--- config.mk ---
export PLATFORM = ihp-sg13g2
export DESIGN_NAME = regfile_wport_arbiter
export DESIGN_NICKNAME = d
export VERILOG_FILES = /design/src/rtl/regfile_wport_arbiter_pkg.sv /design/src/rtl/regfile_wport_skid.sv /design/src/rtl/regfile_wport_arbiter.sv
export SDC_FILE = /design/constraint.sdc
export NUM_CORES = 1
export LEC_CHECK = 0
export BUFFER_PORTS_ARGS = -buffer_cell sg13g2_buf_4
export CORE_ASPECT_RATIO = 1.25
export CORE_UTILIZATION = 45
export CTS_CLUSTER_DIAMETER = 60
export DETAILED_ROUTE_END_ITERATION = 10
export HOLD_SLACK_MARGIN = 0.06
export PLACE_DENSITY = 0.76
export SYNTH_ARGS = -nofsm -noshare
export SYNTH_HDL_FRONTEND = slang
export SYNTH_HIERARCHICAL = 1
export SYNTH_SLANG_ARGS = --single-unit
--- constraint.sdc ---
create_clock -name i_clk -period 1.95 [get_ports i_clk]
set_clock_uncertainty 0.05 [all_clocks]
set_input_delay 0.195 -clock i_clk [delete_from_list [all_inputs] [get_ports i_clk]]
set_output_delay 0.195 -clock i_clk [all_outputs]
set_load 0.03 [all_outputs]
--- src/rtl/regfile_wport_arbiter_pkg.sv ---
// rtl/regfile_wport_arbiter_pkg.sv - shared types for the register-file write-port arbiter
package regfile_wport_arbiter_pkg;

   typedef logic [63:0] u64;
   typedef logic [4:0]  creg_addr_t;
   typedef u64          word_t;

   localparam int NSRC_WB = 2;

   // One buffered writeback request; valid doubles as the skid buffer's full flag.
   typedef struct packed {
      logic       valid;
      creg_addr_t addr;
      word_t      data;
   } wb_req_t;

   // One-hot grant vector for a source index.
   function automatic logic [1:0] onehot_src(input logic idx);
      return idx ? 2'b10 : 2'b01;
   endfunction

endpackage

--- src/rtl/regfile_wport_skid.sv ---
// rtl/regfile_wport_skid.sv - one-entry writeback skid buffer with grant-driven drain
module regfile_wport_skid
   import regfile_wport_arbiter_pkg::*;
(
   input  logic       i_clk,
   input  logic       i_reset,
   input  logic       i_wb_valid,
   input  creg_addr_t i_wb_addr,
   input  word_t      i_wb_data,
   input  logic       i_grant,
   output logic       o_wb_ready,
   output logic       o_full,
   output creg_addr_t o_addr,
   output word_t      o_data
);

   wb_req_t r_entry;
   logic    w_accept;

   // Ready depends only on buffer state and grant, so it never loops back through wb_valid.
   assign o_wb_ready = !r_entry.valid || i_grant;
   assign w_accept   = i_wb_valid && o_wb_ready;

   assign o_full = r_entry.valid;
   assign o_addr = r_entry.addr;
   assign o_data = r_entry.data;

   // Drain on grant and refill on accept in the same cycle, giving 1 write/cycle per source.
   always_ff @(posedge i_clk) begin
      if (i_reset) begin
         r_entry <= '0;
      end else begin
         r_entry.valid <= (r_entry.valid && !i_grant) || w_accept;
         if (w_accept) begin
            r_entry.addr <= i_wb_addr;
            r_entry.data <= i_wb_data;
         end
      end
   end

endmodule

--- src/rtl/regfile_wport_arbiter.sv ---
// rtl/regfile_wport_arbiter.sv - two-source register-file write-port arbiter (optional forwarding: REGFILE_WPORT_FWD_EN)
module regfile_wport_arbiter
   import regfile_wport_arbiter_pkg::*;
#(
   parameter int NSRC = 2
) (
   input  logic                  i_clk,
   input  logic                  i_reset,
   input  logic [NSRC-1:0]       i_wb_valid,
   output logic [NSRC-1:0]       o_wb_ready,
   input  creg_addr_t [NSRC-1:0] i_wb_addr,
   input  word_t [NSRC-1:0]      i_wb_data,
   output logic                  o_rf_wen,
   output creg_addr_t            o_rf_wa,
   output word_t                 o_rf_wd,
   output logic [NSRC-1:0]       o_pend
`ifdef REGFILE_WPORT_FWD_EN
   ,
   input  creg_addr_t [NSRC-1:0] i_fwd_ra,
   output logic [NSRC-1:0]       o_fwd_hit,
   output word_t [NSRC-1:0]      o_fwd_data
`endif
);

   if (NSRC != NSRC_WB) begin : g_bad_nsrc
      $error("regfile_wport_arbiter: NSRC must be 2");
   end

   logic [NSRC-1:0]       w_full;
   logic [NSRC-1:0]       w_grant;
   creg_addr_t [NSRC-1:0] w_addr;
   word_t [NSRC-1:0]      w_data;
   logic                  w_both;
   logic                  w_gsel;

   logic       r_rr_ptr;
   logic       r_rf_wen;
   creg_addr_t r_rf_wa;
   word_t      r_rf_wd;

   for (genvar gi = 0; gi < NSRC; gi++) begin : g_src
      regfile_wport_skid u_skid (
         .i_clk      (i_clk),
         .i_reset    (i_reset),
         .i_wb_valid (i_wb_valid[gi]),
         .i_wb_addr  (i_wb_addr[gi]),
         .i_wb_data  (i_wb_data[gi]),
         .i_grant    (w_grant[gi]),
         .o_wb_ready (o_wb_ready[gi]),
         .o_full     (w_full[gi]),
         .o_addr     (w_addr[gi]),
         .o_data     (w_data[gi])
      );
   end

   assign w_both = w_full[0] && w_full[1];
   assign w_gsel = w_grant[1];

   // Grant from buffer state only; a same-register clash lets source 1 (the older op) go first.
   always_comb begin
      w_grant = '0;
      if (w_both) begin
         if (w_addr[0] == w_addr[1]) begin
            w_grant = 2'b10;
         end else begin
            w_grant = onehot_src(r_rr_ptr);
         end
      end else begin
         w_grant = w_full;
      end
   end

   // Registered write port; x0 drains through but never raises wen, and rr flips only on contended grants.
   always_ff @(posedge i_clk) begin
      if (i_reset) begin
         r_rr_ptr <= 1'b0;
         r_rf_wen <= 1'b0;
         r_rf_wa  <= '0;
         r_rf_wd  <= '0;
      end else begin
         if (|w_grant) begin
            r_rf_wen <= (w_addr[w_gsel] != '0);
            r_rf_wa  <= w_addr[w_gsel];
            r_rf_wd  <= w_data[w_gsel];
         end else begin
            r_rf_wen <= 1'b0;
         end
         if (w_both) begin
            r_rr_ptr <= ~w_gsel;
         end
      end
   end

   assign o_rf_wen = r_rf_wen;
   assign o_rf_wa  = r_rf_wa;
   assign o_rf_wd  = r_rf_wd;
   assign o_pend   = w_full;

`ifdef REGFILE_WPORT_FWD_EN
   // Bypass the value being written this cycle, which the register file's read ports do not yet show.
   always_comb begin
      o_fwd_hit  = '0;
      o_fwd_data = '0;
      for (int j = 0; j < NSRC; j++) begin
         if (r_rf_wen && (r_rf_wa == i_fwd_ra[j]) && (i_fwd_ra[j] != '0)) begin
            o_fwd_hit[j]  = 1'b1;
            o_fwd_data[j] = r_rf_wd;
         end
      end
   end
`endif

endmodule

---- Yosys cells after proc, flatten, opt, wreduce, memory -nomap -nowiden ----
Cells that the tools add are included.
operators by class
  order comparisons ....................... 1
  equality and inequality tests ........... 1
  muxes and demuxes ....................... 7
  bitwise gates (word level) .............. 2
  reduce and logical (&&, ||, !) cells .... 16
operators with widths
  cell                number
  $mux 64             2
  $mux 5              2
  $mux 2              3
  $eq 5x5->1          1
  $logic_and 1x1->1   5
  $reduce_bool 5->1   1
  $logic_not 1->1     4
  $logic_or 1x1->1    4
  $reduce_or 2->1     2
  $lt 1x2->1 const B  1
  $not 1->1           2
storage, ports and cells
  flip-flop bits (word level) ............. 211
  input bits .............................. 142
  output and inout bits ................... 74
  word-level logic and storage cells ...... 37

---- Logic depth before layout (Yosys ltp) ----
Gate-level depths: netlist (run 1).
  depth after elaboration ................. 6
  depth in mapped cells ................... 13
  depth with buffers taken out ............ 7

---- By module ----
The synthesis (run 1) kept the hierarchy.
by module, submodules not included
  module                 instances  cells each  area an instance (um^2)  sequential area each (um^2)
  regfile_wport_skid     2          306         6301.4                   3429.2
  regfile_wport_arbiter  1          412         6865.7                   3478.2

---- Worst setup path before layout (run 1) ----
OpenSTA, ideal clock, no wires.
  path kind ............................... register to register
  from .................................... reg g_src[1].u_skid.r_entry, in the netlist g_src[1].u_skid/o_full
  to ...................................... reg g_src[0].u_skid.r_entry, in the netlist g_src[0].u_skid/o_data[51]
  setup time .............................. 0.118 ns
  data arrival time ....................... 1.482 ns
  required time ........................... 1.782 ns
  path slack .............................. 0.300 ns
  cell stages (with the launch flop) ...... 13
  path buffers ............................ 6
  period minus slack after synthesis ...... 1.650 ns
  cell sequence ........................... dfrbpq_1 -> nand3_1 -> o21ai_1 -> buf_4 -> buf_16 -> buf_8 -> nor2_1 -> nand2b_2 -> and2_1 -> buf_8 -> buf_16 -> buf_16 -> mux2_1
between the ends
  cells in the longest elaborated chain, start to end .. 4
ends and longest elaborated chain
  element             RTL line                     RTL
  start: declaration  regfile_wport_skid.sv:17     wb_req_t r_entry;
  $logic_and 1x1->1   regfile_wport_arbiter.sv:56  assign w_both = w_full[0] && w_full[1];
  $mux 2              regfile_wport_arbiter.sv:62  if (w_both) begin
  via w_grant[0]      regfile_wport_arbiter.sv:30  logic [NSRC-1:0] w_grant;
  $logic_or 1x1->1    regfile_wport_skid.sv:21     assign o_wb_ready = !r_entry.valid || i_grant;
  via o_wb_ready[0]   regfile_wport_arbiter.sv:10  output logic [NSRC-1:0] o_wb_ready,
  $logic_and 1x1->1   regfile_wport_skid.sv:22     assign w_accept = i_wb_valid && o_wb_ready;
  end: declaration    regfile_wport_skid.sv:17
The timed path passes the listed nets, and every way through them passes these cells.
A chain may end at the register's enable or synchronous reset.

---- Worst setup path in the final report (run 1) ----
  from .................................... reg g_src[0].u_skid.r_entry, in the netlist g_src[0].u_skid/o_addr[1]
  to ...................................... reg g_src[1].u_skid.r_entry, in the netlist g_src[1].u_skid/o_data[37]
between the ends
  cells in the longest elaborated chain, start to end .. 5
ends and longest elaborated chain
  element            RTL line                     RTL
  $eq 5x5->1         regfile_wport_arbiter.sv:63  if (w_addr[0] == w_addr[1]) begin
  $mux 2             regfile_wport_arbiter.sv:63
  $mux 2             regfile_wport_arbiter.sv:62
  $logic_or 1x1->1   regfile_wport_skid.sv:21
  $logic_and 1x1->1  regfile_wport_skid.sv:22
No other way between the ends.

==> flow_metrics.py, run 1 <==
metrics = {
    "timing": {
        "fmax_mhz": 581.2,
        "setup-violations-final": 0,
        "worst_slew_pin_slew_ps": 263.9,
        "drv_fanout": 0,
        "drv_slew": 0,
        "rsz0062_at_grt": "no",
        "period_minus_slack_ps": 1721,
        "max_slew_margin_pct": 89.48,
        "min_period_over_period_pct": 88.23,
        "fin_setup_tns_ps": 0,
        "hold_viol_final": 0,
    },
    "route": {
        "drt-metal2-wl_mm": 22.05,
        "drc": 0,
        "via_per_inst": 5.134,
        "wl_per_cell_um": 24.50,
        "via_count": 7891,
        "wl_metal3_mm": 15.28,
        "first_pass_iters": 4,
        "wl_metal4_um": 318,
        "wirelength_mm": 37.65,
        "antenna_left": 0,
        "drt_iter0_drc": 371,
    },
    "yosys": {
        "netlist_instances": 1024,
        "yosys.area.top_type_share_pct": 53.09,
        "syn_area_mm2": 0.01947,
        "synth_ff_type": "dfrbpq_1",
        "synth_area_leaders": "dfrbpq_1 53%, nor2b_1 13%, mux2_1 11%",
        "syn_avg_cell_area_um2": 19.01,
        "ys_seq_area_share_pct": 53.09,
        "ys_warn_count": 5,
        "synth_seq_cells": 211,
        "synth.most_common_cell": "nor2b_1",
        "ys_types": 25,
        "yosys.area_share.simple_pct": 27.26,
        "synth_compound_gate_area_share_pct": 0.3262,
        "synth_common_cells": "276 x nor2b_1, 211 x dfrbpq_1, 140 x nand3_1, 120 x mux2_1, 72 x nand2_1",
        "synthXorXnorAreaFrac_pct": 0.3728,
        "yosys-mux-area-fraction_pct": 13.03,
        "synth_comb_area_leader": "simple AND/OR/NAND/NOR gates",
        "synth_top_area_cell": "dfrbpq_1",
    },
    "worst_setup_path": {
        "crit_arrival_ps": 1850,
        "cp_slowest_stage_delay_ps": 220,
        "cp_slowest_cell": "dfrbpq_1",
        "path_common_cell": "buf_2",
        "required_ps": 2080,
        "cp_max_fo": 8,
        "path_cells": "xnor2_1 -> nand3_1 -> o21ai_1 -> buf_2 -> nand2b_2 -> and2_1 -> buf_2 -> buf_2 -> mux2_1",
        "end_kind": "register",
        "crit_type": "reg -> reg",
        "critPathLaunchType": "register",
        "path_buf_inv": 3,
        "path_delay_family": "buffers and inverters",
    },
    "cells_and_area": {
        "area.sequential_mm2": 0.01034,
        "n_fill_cell": 2235,
        "drive_above_1_share_pct": 19.00,
        "fin_nets": 1677,
        "area_delta_synth_final_pct": 31.38,
        "antennaDiodeCount": 0,
        "multiInputGateArea_mm2": 0.007980,
    },
    "clock_tree": {
        "clock_latency_ps": 300,
        "clockBufferDepth": 3,
        "tritoncts": "built",
        "clkSinkCount": 211,
        "cts_made_buffers": 33,
        "cts-root-buf": "buf_8",
        "h-tree-depth": 2,
        "cts.clk_slew.worst_paths_ps": 30,
    },
    "floorplan": {
        "die_area_mm2": 0.05914,
        "coreArea_mm2": 0.04283,
        "chipWidth_um": 221.0,
        "initial_utilization_pct": 45.45,
        "ios": 216,
        "n_tap_cell": 0,
        "die_h_um": 267.6,
        "row_count": 61,
    },
    "pwr": {
        "vdd_drop_max_uv": 6285,
        "leakage_nw": 1255,
        "p_per_area_mw_per_mm2": 436.1,
        "power.total_mw": 11.15,
    },
    "run_status": {
        "outcome": "finished clean",
    },
    "placed_design": {
        "hpwl_mm": 30.82,
        "port_buffers": 215,
        "routabilityCongestion": 0.5065,
    },
    "global_route": {
        "grt_pass1_vias": 8531,
        "grt-ovfl-total": 0,
        "grt_pass1_wl_mm": 58.47,
        "grt_max_degree": 9,
        "antenna_found_initial": 0,
        "grt_usage_pct": 8.367,
    },
    "job": {
        "cap_viol_max_count": 0,
    },
    "hold_path": {
        "hp-class": "in -> reg",
    },
}
-- worst register-to-register path, stage by stage, from the launching register on --
cell and delay, ps:
dfrbpq_1 220, xnor2_1 120, nand3_1 140, o21ai_1 120, buf_2 130, nand2b_2 110
and2_1 140, buf_2 180, buf_2 200, mux2_1 190
-- cell type report --
cell class / instances / area share (%)
Multi-Input combinational cell: 719 / 31.20
Sequential cell: 211 / 40.41
Inverter: 4 / 0.08512
Tie cell: 211 / 5.987
Clock inverter: 3 / 0.09931
Timing Repair Buffer: 355 / 16.61
Clock buffer: 34 / 5.604
-- per-stage QoR --
step	utilization, %	std cells	area [um2]	hold slack (ps)	setup WS [ps]
floorplan	-	1232	20980	197.7	299.6
global placement	56.16	1495	24050	242.2	216.9
detailed placement	56.16	1495	24050	247.6	133.2
CTS	59.68	1535	25560	77.82	117.5
global route	59.72	1537	25580	69.32	90.87
finish	59.72	1537	25580	100.9	229.4
-- metal layers --
metal | GRT usage, % | up-vias | part of all wire (%)
Metal5 | 0 | - | 0.0053
Metal4 | 0 | 2 | 0.84
Metal2 | 21.78 | 3420 | 59
Metal1 | - | 4398 | -
Metal3 | 12.51 | 71 | 41
-- flip-flops by register name (all words and copies together), names as in the netlist --
signal and cells:
r_rr_ptr 1, o_rf_wa 5, g_src.u_skid/o_data 128, g_src.u_skid/o_full 2, g_src.u_skid/o_addr 10, o_rf_wd 64, o_rf_wen 1
-- layout by cell type (no fill, tap or decap), drive strengths merged, types with 2 or more instances in the layout --
cell | netlist | final
buf | 87 | 386
inv | 4 | 7
nand2b | 2 | 2
nand3 | 140 | 140
and2 | 2 | 2
mux2 | 138 | 138
nand2 | 72 | 72
xnor2 | 5 | 5
nor2b | 276 | 276
dlygate4sd3 | 0 | 3
a21oi | 4 | 4
o21ai | 3 | 3
dfrbpq | 211 | 211
tiehi | 3 | 211
nand3b | 70 | 70
nor2 | 2 | 2
-- timing repair --
| action | 4_1_cts | 5_1_grt |
|---|---|---|
| resized for setup | 0 | 0 |
| endpoints found under the hold margin | 2 | 0 |
| setup buffers | 0 | 2 |
| hold buffers | 3 | 0 |
| setup endpoints to repair | 0 | 48 |
-- worst paths after layout --
check                            start                         end  slack [ps]  depth (start not counted)
max          g_src[0].u_skid/o_addr[1]  g_src[1].u_skid/o_data[37]         230                          9
min                      i_wb_data[55]  g_src[0].u_skid/o_data[55]         100                          3
max reg2reg  g_src[0].u_skid/o_addr[1]  g_src[1].u_skid/o_data[37]         230                          9
min reg2reg                o_rf_wd[23]                 o_rf_wd[23]         250                          2
-- logic make-up after synthesis --
group	after synthesis
muxes	138
xor gates and xnor gates	5
other	3
buffers and inverters	91
DFF	211
and+or+nand+nor	569
AOI/OAI and AO/OA	7
-- report_power, final --
part	total [mW]	internal [mW]	switching [mW]
clock network	3.60	2.34	1.26
registers	6.32	6.21	0.104
logic	1.24	0.696	0.539
No activity file was read; power rests on OpenSTA's default activity.
==> inputs of run 2 (changes only) <==
--- a/config.mk
+++ b/config.mk
@@ -5,6 +5,7 @@
 export SDC_FILE = /design/constraint.sdc
 export NUM_CORES = 1
 export LEC_CHECK = 0
+export ABC_AREA = 1
 export BUFFER_PORTS_ARGS = -buffer_cell sg13g2_buf_4
 export CORE_ASPECT_RATIO = 1.25
 export CORE_UTILIZATION = 45
==> run 2 against run 1 <==
  * Maximum frequency is 6.1% lower
  * Count of clock-buffer cells in the layout stayed put
  * Flip-flop and latch count stayed put
  * Critical endpoint is now o_wb_ready[1]
==> flow_metrics.py, run 2 <==
metrics = {
    "global_route": {
        "grt-ovfl-total": 0,
        "grt_pass1_wl_mm": 64.58,
        "grt_usage_pct": 9.166,
        "grt_pass1_vias": 9660,
        "antenna_found_initial": 0,
        "grt_max_degree": 9,
    },
    "floorplan": {
        "die_h_um": 269.4,
        "ios": 216,
        "chipWidth_um": 222.5,
        "initial_utilization_pct": 45.83,
        "die_area_mm2": 0.05996,
        "row_count": 61,
        "n_tap_cell": 0,
        "coreArea_mm2": 0.04316,
    },
    "timing": {
        "worst_slew_pin_slew_ps": 273.7,
        "fin_setup_tns_ps": 0,
        "setup-violations-final": 0,
        "max_slew_margin_pct": 89.08,
        "hold_viol_final": 0,
        "period_minus_slack_ps": 1832,
        "setup_slack_ps": 118.3,
        "drv_fanout": 0,
        "min_period_over_period_pct": 93.93,
        "rsz0062_at_grt": "no",
        "drv_slew": 0,
        "fmax_mhz": 545.9,
    },
    "worst_setup_path": {
        "path_common_cell": "nand2_2",
        "r2r_setup_slack_ps": 140,
        "cp_slowest_stage_delay_ps": 230,
        "cp_max_fo": 8,
        "crit_type": "reg -> out",
        "crit_arrival_ps": 1590,
        "cp_slowest_cell": "buf_1",
        "path_cells": "inv_1 -> nand2_1 -> nand2_1 -> nor2_1 -> nand3_1 -> nand2_2 -> nand2_2 -> inv_8 -> inv_1 -> nand2_2 -> buf_1 -> buf_4",
        "path_buf_inv": 5,
        "end_kind": "output pin",
        "required_ps": 1700,
        "path_delay_family": "buffers and inverters",
        "critPathLaunchType": "register",
    },
    "placed_design": {
        "port_buffers": 215,
        "routabilityCongestion": 0.5458,
        "pre_cts_ws_ps": 200.1,
        "hpwl_mm": 34.36,
    },
    "yosys": {
        "syn_avg_cell_area_um2": 14.92,
        "ys_seq_area_share_pct": 52.25,
        "yosys.area.top_type_share_pct": 52.25,
        "ys_warn_count": 5,
        "netlist_instances": 1326,
        "syn_area_mm2": 0.01978,
        "synth_seq_cells": 211,
        "synth_ff_type": "dfrbpq_1",
        "synth.most_common_cell": "nand2_1",
        "ys_types": 21,
        "synth_area_leaders": "dfrbpq_1 52%, nand2_1 8.1%, nand3_1 6.6%",
        "synth_common_cells": "222 x nand2_1, 211 x dfrbpq_1, 154 x inv_1, 143 x nand3_1, 137 x nand2b_1",
        "synth_top_area_cell": "dfrbpq_1",
    },
    "cells_and_area": {
        "fin_nets": 1976,
        "area_delta_synth_final_pct": 31.16,
        "antennaDiodeCount": 0,
        "n_fill_cell": 2337,
        "largest_reg_flops": 128,
        "final_common_cell": "nand2_1",
        "final_cell_mix": "222 x nand2_1, 217 x buf_4, 211 x dfrbpq_1, 211 x tiehi, 156 x inv_1",
        "drive_above_1_share_pct": 17.31,
    },
    "run_status": {
        "outcome": "finished clean",
    },
    "clock_tree": {
        "clkSinkCount": 211,
        "clock_latency_ps": 290,
        "cts.clk_slew.worst_paths_ps": 30,
        "cts_made_buffers": 33,
        "h-tree-depth": 2,
        "clockBufferDepth": 3,
        "tritoncts": "built",
        "cts-root-buf": "buf_8",
    },
    "route": {
        "drt_iter0_drc": 432,
        "drc": 0,
        "antenna_left": 0,
        "first_pass_iters": 4,
        "wirelength_mm": 42.27,
        "via_per_inst": 5.053,
        "via_count": 9282,
        "wl_per_cell_um": 23.01,
    },
    "pwr": {
        "vdd_drop_max_uv": 10370,
        "leakage_nw": 1240,
        "p_per_area_mw_per_mm2": 441.1,
        "power.total_mw": 11.45,
    },
    "job": {
        "cap_viol_max_count": 0,
    },
    "hold_path": {
        "hp-class": "in -> reg",
    },
}
[run 2: cell types whose count changed after synthesis, moves of 23 or more]
cell / delta
nand2b_1: +137
nand3b_1: -70
nor2b_1: -158
mux2_1: -120
nor2_1: +50
o21ai_1: +131
inv_1: +150
nand2b_2: +23
nand2_1: +150
[run 2: path summary, 6_finish.rpt]
check	end	start	cells past startpoint
worst max-delay path	o_wb_ready[1]	g_src[0].u_skid/o_addr[0]	12
worst min-delay path	g_src[0].u_skid/o_data[46]	i_wb_data[46]	5
worst max register to register	o_rf_wd[29]	g_src[1].u_skid/o_addr[1]	11
worst min register to register	o_rf_wd[29]	o_rf_wd[29]	2
[run 2: worst register-to-register path: stages, from the launching register on]
cell      delay [ps]
dfrbpq_1         210
xor2_1           140
nor2_1            60
nand3_1           50
nand2_2           80
nand2_2           80
buf_1            160
buf_1            180
buf_1            210
buf_1            230
o21ai_1          130
o21ai_1           90
[run 2: per-layer routing]
metal,wire length (um),vias to the layer above,GRT usage [%]
Metal1,-,5073,-
Metal2,23820,4068,23.73
Metal5,0,-,0
Metal4,848,0,0.02857
Metal3,17600,141,13.78
[run 2: stage by stage]
| step | std cells | hold slack, ps | utilization, % | area [um2] |
|---|---|---|---|---|
| 2_1_floorplan | 1534 | 197.7 | - | 21290 |
| 3_3_place_gp | 1797 | 230.4 | 56.69 | 24470 |
| 3_5_place_dp | 1797 | 234.5 | 56.69 | 24470 |
| 4_1_cts | 1837 | 74.03 | 60.10 | 25940 |
| 5_1_grt | 1837 | 77.26 | 60.12 | 25950 |
| 6_report | 1837 | 101.3 | 60.12 | 25950 |
[run 2: cells by family after synthesis]
logic type / share of synthesized area (%)
xor gates and xnor gates: 0.2201
buffers and inverters: 9.290
other: 0.1101
and+or+nand+nor: 31.80
DFF: 52.25
AOI/OAI and AO/OA: 6.328
[run 2: report_power, final]
part           internal (mW)  switching (mW)  total [mW]
clock                   2.31            1.23        3.55
combinational          0.715           0.753        1.47
sequential              6.30           0.134        6.43
[run 2: repair_timing]
action / CTS / global route
setup endpoints to repair: 1 / 7
setup buffers: 1 / 0
hold buffers: 1 / 0
hold endpoints to repair: 3 / 0
pin swaps: 0 / 0
resized for setup: 1 / 3
[run 2: layout make-up]
type	count	area [um2]	share of cell area [%]
Clock inverter	4	32.66	0.1259
Sequential cell	211	10340	39.83
Inverter	157	870.9	3.356
Multi-Input combinational cell	865	7588	29.24
Clock buffer	34	1412	5.440
Tie cell	211	1531	5.901
Timing Repair Buffer	355	4179	16.10
==> inputs of run 3 (changes only) <==
--- a/config.mk
+++ b/config.mk
@@ -13,6 +13,7 @@
 export DETAILED_ROUTE_END_ITERATION = 10
 export HOLD_SLACK_MARGIN = 0.06
 export PLACE_DENSITY = 0.76
+export RECOVER_POWER = 25
 export SYNTH_ARGS = -nofsm -noshare
 export SYNTH_HDL_FRONTEND = slang
 export SYNTH_HIERARCHICAL = 1
==> run 3 against run 2 <==
  * Largest power group unchanged
  * Largest cell class unchanged
  * Global-route usage stayed put
  * Core utilization decreased by 1.2 points
  * First-iteration DRC count increased by 5.1%
  * Clock power hardly changed
  * Combinational power down 5%
==> flow_metrics.py, run 3 (synthesis gave the netlist of run 2 again) <==
metrics = {
    "timing": {
        "period_minus_slack_ps": 1842,
        "fmax_mhz": 542.8,
        "hold_viol_final": 0,
        "min_period_over_period_pct": 94.47,
        "drv_fanout": 0,
        "worst_slew_pin_slew_ps": 279.1,
        "fin_setup_tns_ps": 0,
        "rsz0062_at_grt": "no",
        "setup-violations-final": 0,
        "max_slew_margin_pct": 88.87,
        "drv_slew": 0,
        "whs_ps": 101.3,
    },
    "clock_tree": {
        "clkSinkCount": 211,
        "cts-root-buf": "buf_8",
        "cts.clk_slew.worst_paths_ps": 30,
        "h-tree-depth": 2,
        "clockBufferDepth": 3,
        "tritoncts": "built",
        "clock_latency_ps": 300,
        "cts_made_buffers": 33,
    },
    "pwr": {
        "p_per_area_mw_per_mm2": 447.0,
        "leakage_nw": 1253,
        "vdd_drop_max_uv": 11190,
    },
    "floorplan": {
        "chipWidth_um": 222.5,
        "die_area_mm2": 0.05996,
        "initial_utilization_pct": 45.83,
        "n_tap_cell": 0,
        "row_count": 61,
        "ios": 216,
        "die_h_um": 269.4,
        "coreArea_mm2": 0.04316,
    },
    "worst_setup_path": {
        "r2r-start": "g_src[1].u_skid/o_addr[1]",
        "end_kind": "output pin",
        "crit_arrival_ps": 1600,
        "required_ps": 1700,
        "r2r_setup_slack_ps": 140,
        "cp_max_fo": 8,
        "critPathLaunchType": "register",
        "reg2reg_to": "o_rf_wd[29]",
        "crit_type": "reg -> out",
        "rr_worst_depth": 11,
    },
    "global_route": {
        "grt-ovfl-total": 0,
        "grt_max_degree": 9,
        "antenna_found_initial": 0,
        "grt_pass1_vias": 9660,
        "grt_usage_pct": 9.166,
        "grt_pass1_wl_mm": 64.58,
    },
    "route": {
        "drt_iter0_drc": 454,
        "wl_per_cell_um": 23.04,
        "via_per_inst": 5.051,
        "via_count": 9278,
        "drt-metal2-wl_mm": 23.72,
        "wl_metal3_mm": 17.65,
        "wl_metal4_um": 952,
        "wirelength_mm": 42.32,
        "antenna_left": 0,
        "drc": 0,
        "first_pass_iters": 4,
    },
    "hold_path": {
        "hp-start": "i_wb_data[46]",
        "hp-class": "in -> reg",
        "whs_path_depth": 5,
        "hold_end": "g_src[0].u_skid/o_data[46]",
    },
    "job": {
        "cap_viol_max_count": 0,
    },
    "cells_and_area": {
        "drive_above_1_share_pct": 13.45,
        "n_fill_cell": 2391,
        "largest_reg_flops": 128,
        "antennaDiodeCount": 0,
        "area_delta_synth_final_pct": 28.56,
        "area.sequential_mm2": 0.01034,
        "multiInputGateArea_mm2": 0.007588,
        "final_common_cell": "nand2_1",
        "final_cell_mix": "222 x nand2_1, 211 x dfrbpq_1, 211 x tiehi",
        "fin_area_mm2": 0.02543,
        "fin_nets": 1976,
        "utilization_pct": 58.92,
    },
    "placed_design": {
        "port_buffers": 215,
        "hpwl_mm": 34.36,
        "routabilityCongestion": 0.5458,
        "postPlaceCellArea_mm2": 0.02447,
    },
    "run_status": {
        "outcome": "finished clean",
    },
}
## run 3: timing repair
item                                    4_1_cts  5_1_grt
setup buffers                                 1        0
gates resized for setup                       1        3
endpoints found under the setup margin        1        7
endpoints found under the hold margin         3        0
cloned                                        0        0
hold buffers                                  1        0
## run 3: worst max-delay path by stage
stage	startpoint	slack (ps)	end
after global placement	g_src[0].u_skid/o_addr[2]	270	o_rf_wd[48]
after detailed placement	g_src[1].u_skid/o_addr[2]	200	o_rf_wd[48]
final	g_src[0].u_skid/o_addr[0]	110	o_wb_ready[1]
after floorplan	g_src[0].u_skid/o_full	380	g_src[0].u_skid/o_data[53]
after CTS	g_src[0].u_skid/o_addr[0]	60	o_wb_ready[0]
after global routing	g_src[1].u_skid/o_addr[1]	20	o_rf_wd[48]
## run 3: area by class of cell
type	instances	share of cell area [%]
flip-flops and latches	211	40.64
multi-input cells	865	29.83
repair buffers	355	14.40
tie cells	211	6.021
clock buffers	34	5.550
inverters	157	3.424
clock inverters	4	0.1284
## run 3: layer usage
layer   GRT usage, %  part of all wire, %  up-vias
Metal4       0.02857                  2.2        0
Metal5             0                    0        -
Metal2         23.73                   56     4053
Metal3         13.78                   42      155
Metal1             -                    -     5070
## run 3: worst max-delay path, cell delays in order, from the launching register on
cell and delay, ps:
dfrbpq_1 200, inv_1 70, nand2_1 50, nand2_1 60, nor2_1 70, nand3_1 90
nand2_2 70, nand2_2 100, inv_8 40, inv_1 40, nand2_2 90, buf_1 240
buf_4 190
## run 3: power breakdown
part           total (mW)  internal, mW  switching (mW)
Combinational        1.39         0.640           0.754
Sequential           6.43          6.30           0.127
Clock                3.55          2.31            1.24
## run 3: stage by stage
stage	power, mW	setup WS [ps]	std cells
global route	11.73	15.05	1837
global placement	7.903	268.2	1797
finish	11.37	107.8	1837
CTS	11.49	63.98	1837
detailed placement	7.933	200.1	1797
floorplan	7.392	376.3	1534
